File: config.mk
export PLATFORM = ihp-sg13g2
export DESIGN_NAME = seq_fsm
export DESIGN_NICKNAME = d
export VERILOG_FILES = /design/src/rtl/seq_fsm.sv
export SDC_FILE = /design/constraint.sdc
export NUM_CORES = 1
export LEC_CHECK = 0
export BUFFER_PORTS_ARGS = -buffer_cell sg13g2_buf_1
export CAP_MARGIN = 20
export CORE_AREA = 22 22 85 88
export CTS_CLUSTER_DIAMETER = 80
export DETAILED_ROUTE_END_ITERATION = 6
export DIE_AREA = 0 0 107 110
export SETUP_SLACK_MARGIN = 0.15
export SYNTH_ARGS = -nofsm -noshare
export SYNTH_HDL_FRONTEND = slang
export SYNTH_SLANG_ARGS = --single-unit
export TNS_END_PERCENT = 20
File: constraint.sdc
create_clock -name clk -period 1.47 [get_ports clk]
set_clock_uncertainty 0.15 [all_clocks]
set_input_delay 0.147 -clock clk [delete_from_list [all_inputs] [get_ports clk]]
set_output_delay 0.147 -clock clk [all_outputs]
set_load 0.01 [all_outputs]
File: src/rtl/seq_fsm.sv
// seq_fsm: N-stage pipeline sequencer with automatic/manual stages, one-cycle start
// pulses, Enter edge detection and Back navigation. Define SEQ_TIMEOUT_EN for the auto-stage timeout.
module seq_fsm #(
  parameter int                  N_STAGES       = 5,
  parameter logic [N_STAGES-1:0] AUTO_MASK      = N_STAGES'(5'b00010),
  parameter int                  BACK_MODE      = 0,
  parameter int                  TIMEOUT_CYCLES = 65_000_000,
  localparam int                 SW             = $clog2(N_STAGES)
) (
  input  logic                clk,
  input  logic                rst_n,
  input  logic                button_enter,
  input  logic                switch,
  input  logic [N_STAGES-1:0] done,
  output logic [SW-1:0]       stage,
  output logic [N_STAGES-1:0] start,
  output logic                in_start,
  output logic                waiting_auto,
  output logic                timed_out
);

  typedef enum logic {PH_START = 1'b0, PH_WAIT = 1'b1} phase_e;

  phase_e        phase_q, phase_d;
  logic [SW-1:0] stage_q, stage_d;
  logic [SW-1:0] stage_inc;
  logic          button_q, btn_valid_q;
  logic          press, fwd, back;
  logic          stage_valid, is_auto;
  logic          timeout_hit, set_timeout, entering;

  // The first sample after reset has no valid predecessor, so a button held
  // through reset release cannot form an edge.
  assign press = button_enter & ~button_q & btn_valid_q;
  assign fwd   = press & switch;
  assign back  = press & ~switch;

  assign stage_valid = (32'(stage_q) < 32'(N_STAGES));
  assign is_auto     = stage_valid && AUTO_MASK[stage_q];
  assign stage_inc   = (stage_q == SW'(N_STAGES - 1)) ? '0 : stage_q + 1'b1;

  // NOTE: every signal is given a default before the decision tree so no path
  // leaves it unassigned, which would otherwise infer a latch.
  always_comb begin
    stage_d     = stage_q;
    phase_d     = phase_q;
    set_timeout = 1'b0;
    entering    = 1'b0;
    if (!stage_valid) begin
      stage_d  = '0;
      phase_d  = PH_START;
      entering = 1'b1;
    end else if (phase_q == PH_START) begin
      phase_d = PH_WAIT;
    end else if (back && stage_q != '0) begin
      stage_d  = (BACK_MODE == 1) ? stage_q - 1'b1 : '0;
      phase_d  = PH_START;
      entering = 1'b1;
    end else if (is_auto && done[stage_q]) begin
      stage_d  = stage_inc;
      phase_d  = PH_START;
      entering = 1'b1;
    end else if (is_auto && timeout_hit) begin
      stage_d     = stage_inc;
      phase_d     = PH_START;
      entering    = 1'b1;
      set_timeout = 1'b1;
    end else if (!is_auto && fwd) begin
      stage_d  = stage_inc;
      phase_d  = PH_START;
      entering = 1'b1;
    end
  end

  // NOTE: state registers use non-blocking assignments so every flop samples
  // the pre-edge values regardless of statement order.
  always_ff @(posedge clk or negedge rst_n) begin
    if (!rst_n) begin
      stage_q     <= '0;
      phase_q     <= PH_WAIT;
      button_q    <= 1'b0;
      btn_valid_q <= 1'b0;
    end else begin
      stage_q     <= stage_d;
      phase_q     <= phase_d;
      button_q    <= button_enter;
      btn_valid_q <= 1'b1;
    end
  end

`ifdef SEQ_TIMEOUT_EN
  localparam int CW = $clog2(TIMEOUT_CYCLES + 1);

  logic [CW-1:0] cnt_q, cnt_d;
  logic          timed_out_q, timed_out_d;

  // cnt_q holds the WAIT cycles already spent, so the current one is cnt_q+1.
  assign timeout_hit = (cnt_q == CW'(TIMEOUT_CYCLES - 1));

  always_comb begin
    cnt_d = cnt_q;
    if (phase_q == PH_START)  cnt_d = '0;
    else if (is_auto)         cnt_d = cnt_q + 1'b1;

    timed_out_d = timed_out_q;
    if (set_timeout)                     timed_out_d = 1'b1;
    else if (entering && stage_d == '0)  timed_out_d = 1'b0;
  end

  always_ff @(posedge clk or negedge rst_n) begin
    if (!rst_n) begin
      cnt_q       <= '0;
      timed_out_q <= 1'b0;
    end else begin
      cnt_q       <= cnt_d;
      timed_out_q <= timed_out_d;
    end
  end

  assign timed_out = timed_out_q;
`else
  assign timeout_hit = 1'b0;
  assign timed_out   = 1'b0;
`endif

  always_comb begin
    start = '0;
    if (phase_q == PH_START && stage_valid) start[stage_q] = 1'b1;
  end

  assign stage        = stage_q;
  assign in_start     = (phase_q == PH_START);
  assign waiting_auto = (phase_q == PH_WAIT) && is_auto;

endmodule
Word level (Yosys, flattened, before mapping)
Memory sizes are Yosys's and may differ from the RTL's.
Cells that the tools add are included.
{"block": "op_classes", "add_sub_neg": 1, "n_mul": 0, "div": 0, "magnitude_cmp": 3, "n_eq_ne": 3, "n_shift": 0, "muxes": 17, "bitwise": 7, "reduce_logical": 10}
{"cell": "two-way mux 3 bit", "n": 6}
{"cell": "two-way mux 1 bit", "n": 8}
{"cell": "logical AND 1 bit", "n": 7}
{"cell": "two-way mux 5 bit", "n": 1}
{"cell": "AND 1 bit", "n": 4}
{"cell": "less-than comparator 3 x 4 -> 1 bit, second input constant", "n": 1}
{"cell": "inequality test 4 x 1 -> 1 bit, second input constant", "n": 1}
{"cell": "adder 3 x 1 -> 3 bit, second input constant", "n": 1}
{"cell": "binary-select mux 1 bit (select 3 bit)", "n": 1}
{"cell": "demux 1 bit (select 3 bit)", "n": 1}
{"cell": "equality test 3 bit, second input constant", "n": 1}
{"cell": ">= comparator 3 x 1 -> 1 bit, second input constant", "n": 1}
{"cell": "less-than comparator 3 bit, second input constant", "n": 1}
{"cell": "NOT 1 bit", "n": 3}
{"cell": "nonzero test 3 bit", "n": 1}
{"cell": "inequality test 2 bit, second input constant", "n": 1}
{"cell": "AND reduction 2 bit", "n": 1}
{"cell": "logical NOT 1 bit", "n": 1}
{"block": "totals", "register_bits": 6, "latchBits": 0, "mem_bits_rw": 0, "mem_bits_ro": 8, "inputBits": 9, "out_inout_bits": 11, "memories": 1}
{"name": "(no name shown)", "words": 8, "width": 1, "rd": 1, "rd_ports_with_merged_regs": 0, "write_ports": 0, "line": "39", "text": "assign is_auto = stage_valid && AUTO_MASK[stage_q];"}

Logic depth before layout (Yosys ltp)
Gate-level depths: netlist (run 1).
{"block": "depth", "word_depth": 10, "ltp_mapped": 4, "ltp_nobuf": 4}

Least setup slack after synthesis (run 1)
OpenSTA, ideal clock, no wires.
{"block": "synth_path", "path_type": "reg2reg", "startpoint": "reg stage_q[1] (netlist: stage[1])", "endpoint": "reg stage_q[0] (netlist: stage[0])", "arrival_time_ns": 0.892, "t_required_ns": 1.198, "slack_ns": 0.306, "stages_incl_launch_ff": 5, "n_path_buf": 0, "period_less_slack_ns": 1.164, "cell_sequence": "dfrbpq_1 nand2b_1 a21o_1 a221oi_1 mux2_1"}
{"block": "synth_via", "elab_chain_cells": 8, "word_cells_on_any_way": 21, "cone_classes": "order compare: 1; eq/ne: 3; mux: 9; reduce/logical: 7; memory: 1"}
{"element": "start, declared", "line": "25", "text": "logic [SW-1:0] stage_q, stage_d;"}
{"element": "start signal, assigned", "line": "84", "text": "stage_q <= stage_d;"}
{"element": "memory (8 x 1 bit)"}
{"element": "two-way mux 1 bit (implied by the code)", "line": "39"}
{"element": "logical AND 1 bit", "line": "39"}
{"element": "logical AND 1 bit", "line": "59", "text": "end else if (is_auto && done[stage_q]) begin"}
{"element": "two-way mux 3 bit", "line": "59"}
{"element": "two-way mux 3 bit", "line": "55", "text": "end else if (back && stage_q != '0) begin"}
{"element": "two-way mux 3 bit", "line": "53", "text": "end else if (phase_q == PH_START) begin"}
{"element": "two-way mux 3 bit", "line": "49", "text": "if (!stage_valid) begin"}
Several ways; a longest one is shown, not always the timed one. The select of a mux whose other input is x is not followed.
A chain may end at the register's enable or synchronous reset.

Worst setup path after layout (run 1)
{"block": "layout_path", "startpoint": "reg stage_q[2] (netlist: stage[2])", "endpoint": "reg stage_q[0] (netlist: stage[0])"}
The elaborated chain is that of the path after synthesis.

==> run metrics, run 1 <==
outcome finished, final reports clean; clock-pin slew on the worst setup and hold paths 0.04 ns; clk root buf buf_2; final hold vios 0; Die ar. 11800 um^2; count of different cell masters after synthesis 16; Layout area overhead 25.5%; HPWL Detailed 1240 um; Filler cells 296; Starting Density 16.3%; Final Util 20.5%; Buffers & Inverters on Critical Path 2; post-layout min period 1.16 ns; Leak 203 nW; Max Slew Vio Count 0; Synth warnings 1; pwr/cell area 827 nW/um^2; Worst-Margin Slew 0.166 ns; CTS tree built; hold_ws 0.143 ns; drt drc 0; max-fanout violation count 0; Post-Synthesis Cells 47; Post-Syn Area 660 um^2; Reg2Reg Capture Point stage[0]; Max Cap Violations 0; global placer's final weighted congestion 0.464; Hold Path Class input pin to asynchronous set/reset pin; post-synthesis sequential area ratio 44.5%; crit-path cells inv_1, a21o_1, a221oi_1, buf_2, mux2_1; grt Metal2 use 5.72%; most frequent cells in the layout buf_1 (17), nor2_1 (9), dfrbpq_1 (6), nor3_1 (5); RSZ-0062 raised after global routing false; R2R depth 5; WL final 1480 um; H-tree depth 1; Core Footprint around 4000 um^2; Global Route Metal3 Usage around 2.7%; CP startpoint kind register; global-route wire length before repair 2480 um; # diodes 0; Max Freq between 800 and 900 MHz; largest net degree at the start of global routing 8; synthesized area per cell approximately 14 um^2; FP Rows 17; CP max stage delay 0.23 ns; Resized cells post-CTS 0; worst skew pair latency approximately 0.14 ns; Ports 20; # setup viols final 0; Die Width 107 um; critical path fanouts, max 6; FF-to-FF Start stage[2]; Port Buffer Count 14; CP required around 1.3 ns; final setup margin 0.310 ns; crit-path leading delay family compound AO/OA/AOI/OAI gates; GR Layer Usage Metal4 0%; Worst EP arrival approximately 1.0 ns; pre-CTS setup slack 0.235 ns; critical path type register to register; Vias approximately 380; Slowest-stage cell, CP dfrbpq_1; Starting DRT DRC Count 27; grt total ovfl 0; Tapcells 0; CP Capture Type register; VDD IR max between 2000 and 3000 uV; number of global-route vias before repair about 400; Worst R2R Setup Slack 0.31 ns; total CTS buffers 3; #FFs+latches synth 6; fin crit share between 70% and 80%; proportion of layout cells with a drive suffix above 1 5.88%; PnR Total Power 0.000685 W; Total GRT Usage 2.01%; Final #Nets 79; clk sink count 6; routed vias/inst between 5 and 6; initial antenna violation count 0; Syn Nets 56; setup_tns 0 ns; GRT Max-Usage Layer Metal2; remaining antenna violation count 0; CTS Buffer Depth 2; commonest non-fill, non-tap cell in the layout buf_1; Relative slew margins 93.4%; DR WL/cell between 20 and 25 um; DIE HEIGHT 110 um; DR pass1 iterations 4
kinds of logic (layout without fill, tap and decap cells):
logic type / count (synthesis) / in the layout / share of synthesized area, %
AOI/OAI and AO/OA: 9 / 9 / 15.1
buffers and inverters: 5 / 26 / 4.40
other: 2 / 2 / 2.20
muxes: 1 / 1 / 2.75
and+or+nand+nor: 24 / 24 / 31.0
DFF: 6 / 6 / 44.5
what timing repair did:
action | CTS | global route
hold endpoints to repair | 1 | 0
setup buffers | 0 | 2
setup endpoints to repair | 0 | 2
hold buffers | 1 | 0
metal layers:
layer / up-vias / wire length (um)
Metal1: 202 / -
Metal2: 161 / 885
Metal3: 13 / 540
Metal4: 0 / 48
Metal5: - / 0
where the power goes:
part / switching (W) / total, W / internal, W
logic: 0.000159 / 0.000286 / 0.000126
clock network: 0.0000337 / 0.0000738 / 0.0000400
registers: 0.0000366 / 0.000326 / 0.000289
area by class of cell:
type	instances	area (um^2)	share of cell area [%]
multi-input combinational	34	323	38.9
sequential	6	294	35.4
timing repair buffer	19	149	17.9
clock buffer	3	27.2	3.28
inverter	4	21.8	2.63
tie	2	14.5	1.75
state kept, by name, indices dropped and copies added, names as in the netlist:
| register | flops |
|---|---|
| btn_valid_q | 1 |
| button_q | 1 |
| phase_q | 1 |
| stage | 3 |
worst reg2reg max path: cells and delay by family (launching register included):
kind	cells	stage delay (ns)
buffers and inverters	2	0.24
AOI/OAI and AO/OA	2	0.27
DFF	1	0.23
muxes	1	0.16
stage by stage:
| stage | area [um^2] | cells |
|---|---|---|
| 6_report | 829 | 68 |
| 4_1_cts | 813 | 66 |
| 2_1_floorplan | 660 | 47 |
| 3_5_place_dp | 769 | 62 |
| 3_3_place_gp | 769 | 62 |
| 5_1_grt | 829 | 68 |
synth_stat cells (all sizes together):
master	number	share of area (%)
tielo	1	1.1
a21oi	1	1.4
nor3	5	6.9
a21o	2	3.8
nor2b	2	2.7
mux2	1	2.7
dfrbpq	6	45
nand2	2	2.2
nand3b	2	3.8
buf	1	1.1
nand2b	4	5.5
nor2	9	9.9
tiehi	1	1.1
o21ai	4	5.5
inv	4	3.3
a221oi	2	4.4
how the worst max path moves through the flow:
stage | startpoint | endpoint | slack (ns) | cells past startpoint
floorplan | stage[1] | stage[0] | 0.31 | 4
global placement | stage[2] | stage[0] | 0.24 | 4
detailed placement | stage[2] | stage[0] | 0.23 | 4
CTS | stage[2] | stage[0] | 0.22 | 4
global route | stage[1] | start[1] | 0.20 | 5
finish | stage[2] | stage[0] | 0.31 | 5
No activity file was read; power rests on OpenSTA's default activity.
==> run 2, diff against run 1 <==
--- a/config.mk
+++ b/config.mk
@@ -5,6 +5,7 @@
 export SDC_FILE = /design/constraint.sdc
 export NUM_CORES = 1
 export LEC_CHECK = 0
+export ABC_AREA = 1
 export BUFFER_PORTS_ARGS = -buffer_cell sg13g2_buf_1
 export CAP_MARGIN = 20
 export CORE_AREA = 22 22 85 88
==> constraint.sdc (replaced) <==
create_clock -name clk -period 1.2 [get_ports clk]
set_clock_uncertainty 0.15 [all_clocks]
set_input_delay 0.12 -clock clk [delete_from_list [all_inputs] [get_ports clk]]
set_output_delay 0.12 -clock clk [all_outputs]
set_load 0.01 [all_outputs]
==> run metrics, run 2 <==
routed vias/inst 4.75 (-14%); most frequent cell after synthesis nand2_1; synthesized area per cell 11.6 um^2 (-17%); post-synthesis sequential area ratio 36.7% (-7.9 points); Worst EP arrival 0.89 ns (-0.14 ns); count of different cell masters after synthesis 15 (-1); CP max stage delay 0.22 ns (about the same); FP Rows 17 (unchanged); Max Freq 991 MHz (+15%); Tapcells 0 (unchanged); Hold Path Class input pin to asynchronous set/reset pin; critical path fanouts, max 7 (+1); WL final 1660 um (+13%); Port Buffer Count 14 (unchanged); Slowest-stage cell, CP dfrbpq_2; proportion of layout cells with a drive suffix above 1 19.3% (+13 points); # setup viols final 0 (unchanged); multi-input combinational cell area 425 um^2 (+31%); max-fanout violation count 0 (unchanged); DIE HEIGHT 110 um (unchanged); clock-pin slew on the worst setup and hold paths 0.04 ns (about the same); number of global-route vias before repair 435 (+8.5%); CP required 1.08 ns (-0.26 ns); FF-to-FF Start stage[1]; Synth warnings 1 (unchanged); most frequent cells in the layout nand2_1 (17), buf_1 (16), nor2_1 (12), inv_1 (8), nor2_2 (6); fin crit share 84.1% (+5.2 points); Die Width 107 um (unchanged); total CTS buffers 3 (unchanged); register area 298 um^2 (+1.2%); Ports 20 (unchanged); DR WL/cell 18.9 um (-13%); largest net degree at the start of global routing 9 (+1); global placer's final weighted congestion 0.481 (+3.6%); cell taking the most area after synthesis dfrbpq_1; top cell type's share of synthesized area 36.7% (-7.9 points); RSZ-0062 raised after global routing true; Post-synth top cells nand2_1 (18), nor2_1 (12), inv_1 (9), dfrbpq_1 (6), nor2_2 (6); Synth area leaders dfrbpq_1 (37%), nand2_1 (16%), nor2_1 (11%); critical path type register to register; Max Cap Violations 0 (unchanged); drt drc 0 (unchanged); Vias 418 (+11%); HPWL Detailed 1420 um (+15%); # diodes 0 (unchanged); post-layout min period 1.01 ns (-0.150 ns); grt total ovfl 0 (unchanged); outcome finished, final reports clean; CTS tree built; Worst-Margin Slew 0.167 ns (+0.00118 ns); DR pass1 iterations 4 (unchanged); R2R depth 8 (+3); setup_tns 0 ns (unchanged); remaining antenna violation count 0 (unchanged); final setup margin 0.190 ns (-0.120 ns); initial antenna violation count 0 (unchanged); crit-path cells inv_1, nand2_1, nor2_2, nor2_2, nand2_2, nand2_2, nand2_1, nand2_1; Post-Synthesis Cells 69 (+47%); Post-Syn Area 802 um^2 (+21%); CP Capture Type register; Reg2Reg Capture Point stage[1]; Top FF cell, synth dfrbpq_1; Filler cells 307 (+3.7%); Starting DRT DRC Count 11 (-59%); clk sink count 6 (unchanged); Leak 191 nW (-5.5%); Final #Nets 99 (+25%); Max Slew Vio Count 0 (unchanged); Total GRT Usage 2.10% (+0.090 points); Syn Nets 78 (+39%); pwr/cell area 993 nW/um^2 (+20%); Crit path top cell by count nand2_1; Final Util 23.7% (+3.1 points); Starting Density 19.8% (+3.5 points); #FFs+latches synth 6 (unchanged); Core Footprint 4040 um^2 (unchanged); CTS Buffer Depth 2 (unchanged); H-tree depth 1 (unchanged); CP startpoint kind register; Largest register FFs 3 (unchanged); Relative slew margins 93.3% (about the same); commonest non-fill, non-tap cell in the layout nand2_1; PnR Total Power 0.000949 W (+39%); final hold vios 0 (unchanged); clk root buf buf_2; Worst R2R Setup Slack 0.19 ns (-0.12 ns); global-route wire length before repair 2580 um (+3.7%); worst skew pair latency 0.14 ns (about the same); Die ar. 11800 um^2 (unchanged); Layout area overhead 19.2%; VDD IR max 7820 uV (+200%); pre-CTS setup slack 0.151 ns (-0.0834 ns)
run 2: cell types whose count changed in the layout (fill, tap and decap cells not counted), moves of 3 or more:
cell / before / now
nand2_2: 0 / 3
nand2b_1: 4 / 0
inv_1: 4 / 8
nand3_1: 0 / 4
nor2_1: 9 / 12
o21ai_1: 4 / 1
nand2_1: 2 / 17
nor2_2: 0 / 6
run 2: layout make-up:
class	instances	area share [%]
clock buffers	3	2.85
inverters	9	5.31
multi-input cells	50	44.4
flip-flops and latches	6	31.1
tie cells	2	1.52
repair buffers	18	14.8
run 2: timing repair:
item	in CTS	in global routing
setup endpoints to repair	7	9
setup buffers	0	0
endpoints found under the hold margin	1	0
gates resized for setup	1	5
hold buffers	1	0
run 2: worst max-delay path: cells and delay by family, from the launching register on:
family,cells,cell delay [ns]
and+or+nand+nor,7,0.47
DFF,1,0.22
buffers and inverters,1,0.05
run 2: worst max-delay path by stage:
stage,start,to,slack (ns),cells past startpoint
global placement,stage[0],stage[1],0.20,7
CTS,stage[0],waiting_auto,0.13,3
detailed placement,stage[0],stage[1],0.15,7
floorplan,stage[2],stage[0],0.24,7
global route,stage[1],stage[1],0.10,8
finish,stage[1],stage[1],0.19,8
run 2: logic make-up after synthesis:
| logic type | count (synthesis) | synth area share, % |
|---|---|---|
| AO/OA/AOI/OAI | 3 | 3.39 |
| AND/OR/NAND/NOR | 47 | 48.2 |
| buffers and inverters | 11 | 9.95 |
| other | 2 | 1.81 |
| flip-flops | 6 | 36.7 |
run 2: report_power, final:
part	internal [W]	total (W)	switching, W
combinational	0.000164	0.000434	0.000269
sequential	0.000362	0.000423	0.0000611
clock	0.0000490	0.0000928	0.0000436
total	0.000575	0.000949	0.000374
run 2: routing by layer:
| metal | vias to the layer above | track usage (%) | wire (um) |
|---|---|---|---|
| Metal1 | 250 | - | - |
| Metal2 | 168 | 4.62 | 878 |
| Metal3 | 0 | 3.85 | 784 |
| Metal4 | 0 | 0 | 0 |
| Metal5 | - | 0 | 0 |
run 2: stage by stage:
step	instances	cell area [um^2]	hold slack (ns)
final	88	956	0.122
after floorplan	69	802	0.00223
after detailed placement	84	894	0.0883
after CTS	88	942	0.116
after global placement	84	894	0.0829
after global routing	88	956	0.117
==> run 3, diff against run 2 <==
--- a/config.mk
+++ b/config.mk
@@ -5,7 +5,7 @@
 export SDC_FILE = /design/constraint.sdc
 export NUM_CORES = 1
 export LEC_CHECK = 0
-export ABC_AREA = 1
+export ABC_AREA = 0
 export BUFFER_PORTS_ARGS = -buffer_cell sg13g2_buf_1
 export CAP_MARGIN = 20
 export CORE_AREA = 22 22 85 88
==> constraint.sdc (replaced) <==
create_clock -name clk -period 1 [get_ports clk]
set_clock_uncertainty 0.15 [all_clocks]
set_input_delay 0.1 -clock clk [delete_from_list [all_inputs] [get_ports clk]]
set_output_delay 0.1 -clock clk [all_outputs]
set_load 0.01 [all_outputs]
==> run metrics, run 3 (synthesis results as in run 1) <==
outcome complete, but fails checks; failing checks negative setup slack; Die ar. 11800 um^2 (unchanged); Starting DRT DRC Count 23 (+12); grt total ovfl 0 (unchanged); total CTS buffers 3 (unchanged); clk sink count 6 (unchanged); DIE HEIGHT 110 um (unchanged); drt drc 0 (unchanged); Core Footprint 4040 um^2 (unchanged); pwr/cell area 1180 nW/um^2 (+18%); max-fanout violation count 0 (unchanged); register area 299 um^2 (+0.61%); Port Buffer Count 14 (unchanged); Layout area overhead 55.8%; multi-input combinational cell area 361 um^2 (-15%); post-layout min period 1.11 ns (+0.0971 ns); global-route wire length before repair 2970 um (+15%); DR WL/cell 22.5 um (+19%); DR pass1 iterations 4 (unchanged); DR top layer Metal4; Hold Path Class input pin to asynchronous set/reset pin; # diodes 0 (unchanged); Worst EP arrival 0.98 ns (+0.09 ns); CTS tree built; routed vias/inst 5.42 (+14%); Max Freq 904 MHz (-8.8%); VDD IR max 11600 uV (+48%); Die Width 107 um (unchanged); clock-pin slew on the worst setup and hold paths 0.04 ns (about the same); H-tree depth 1 (unchanged); Starting Density 16.3% (-3.5 points); Vias 466 (+11%); FP Rows 17 (unchanged); crit-path cells nand2b_1, a21o_1, a221oi_1, buf_2, mux2_1; number of global-route vias before repair 463 (+6.4%); Final Instance Area 1030 um^2 (+7.6%); Largest register FFs 3 (unchanged); fin crit share 111% (+27 points); R2R depth 5 (-3); Max Cap Violations 0 (unchanged); critical path type register to register; routed wl Metal3 640 um (-18%); Placed Area 907 um^2 (+1.4%); Filler cells 295 (-3.9%); HPWL Detailed 1590 um (+12%); CP startpoint kind register; FF-to-FF Start stage[1]; global placer's final weighted congestion 0.464 (-3.5%); CP required 0.87 ns (-0.21 ns); worst skew pair latency 0.14 ns (about the same); critical path fanouts, max 4 (-3); Total GRT Usage 2.41% (+0.31 points); Final Util 25.5% (+1.8 points); commonest non-fill, non-tap cell in the layout buf_1; # setup viols final 8 (+8); Metal2 WL 1180 um (+34%); most frequent cells in the layout buf_1 (22), buf_2 (17), nor2_1 (7), o21ai_1 (4); Max Slew Vio Count 0 (unchanged); largest net degree at the start of global routing 7 (-2); RSZ-0062 raised after global routing true; proportion of layout cells with a drive suffix above 1 32.6% (+13 points); initial antenna violation count 0 (unchanged); Ports 20 (unchanged); Slowest-stage cell, CP dfrbpq_2; CP max stage delay 0.19 ns (-0.03 ns); final hold vios 0 (unchanged); CTS Buffer Depth 2 (unchanged); Final #Nets 97 (-2.0%); final setup margin -0.107 ns (-0.297 ns); Worst-Margin Slew 0.177 ns (+0.00937 ns); clk root buf buf_2; Reg2Reg Capture Point stage[0]; remaining antenna violation count 0 (unchanged); WL Metal4 115 um (+115 um); CP Capture Type register; Relative slew margins 93.0% (-0.37 points); WL final 1930 um (+16%); Worst R2R Setup Slack -0.11 ns (-0.30 ns); Leak 191 nW (-0.42%); Tapcells 0 (unchanged)
==> run 3: cell types whose count changed in the layout (fill, tap and decap cells not counted), moves of 3 or more <==
cell,change
buf_1,+6
buf_2,+13
inv_1,-5
nand2_1,-16
nand2b_1,+3
nand3_1,-4
nor2_1,-5
nor2_2,-4
o21ai_1,+3
==> run 3: critical path: cells and delay by family, from the launching register on <==
family / cells / cell delay, ns
compound gates: 2 / 0.28
flops: 1 / 0.19
mux: 1 / 0.15
buf+inv: 1 / 0.13
simple gates: 1 / 0.10
==> run 3: layer usage <==
layer | up-vias | track usage, %
Metal1 | 239 | -
Metal2 | 211 | 7.15
Metal3 | 16 | 2.64
Metal4 | 0 | 0.408
Metal5 | - | 0
==> run 3: cell type report <==
class,count,area share [%]
Clock buffer,3,2.65
Inverter,4,2.29
Multi-Input combinational cell,34,35.1
Sequential cell,6,29.1
Tie cell,2,1.41
Timing Repair Buffer,37,29.5
==> run 3: per-stage QoR <==
stage          setup WS [ns]  power, W  hold WS, ns  cells  setup TNS [ns]
3_5_place_dp         -0.0889   0.00102        0.131     80          -0.185
3_3_place_gp         -0.0689  0.000986        0.123     80          -0.115
4_1_cts              -0.0976   0.00117        0.100     85          -0.487
5_1_grt               -0.154   0.00130       0.0944     86          -0.950
6_report              -0.107   0.00121        0.102     86          -0.473
2_1_floorplan         -0.105  0.000742      -0.0178     47          -0.158
==> run 3: timing repair <==
action                                  in CTS  in global routing
gates resized for setup                     12                  9
endpoints found under the setup margin      12                 12
pin swaps                                    1                  1
endpoints found under the hold margin        1                  0
hold buffers                                 1                  0
setup buffers                                1                  1
==> run 3: worst max-delay path by stage <==
stage          cells after the start  endpoint     start
5_1_grt                            5  stage[0]  stage[1]
3_3_place_gp                       5  stage[0]  stage[1]
2_1_floorplan                      4  stage[0]  stage[1]
6_report                           5  stage[0]  stage[1]
3_5_place_dp                       5  stage[0]  stage[1]
4_1_cts                            5  stage[0]  stage[1]
==> run 3: power by group <==
group	switching (W)	internal, W
combinational	0.000326	0.000298
sequential	0.0000450	0.000434
clock	0.0000484	0.0000587
total	0.000419	0.000791
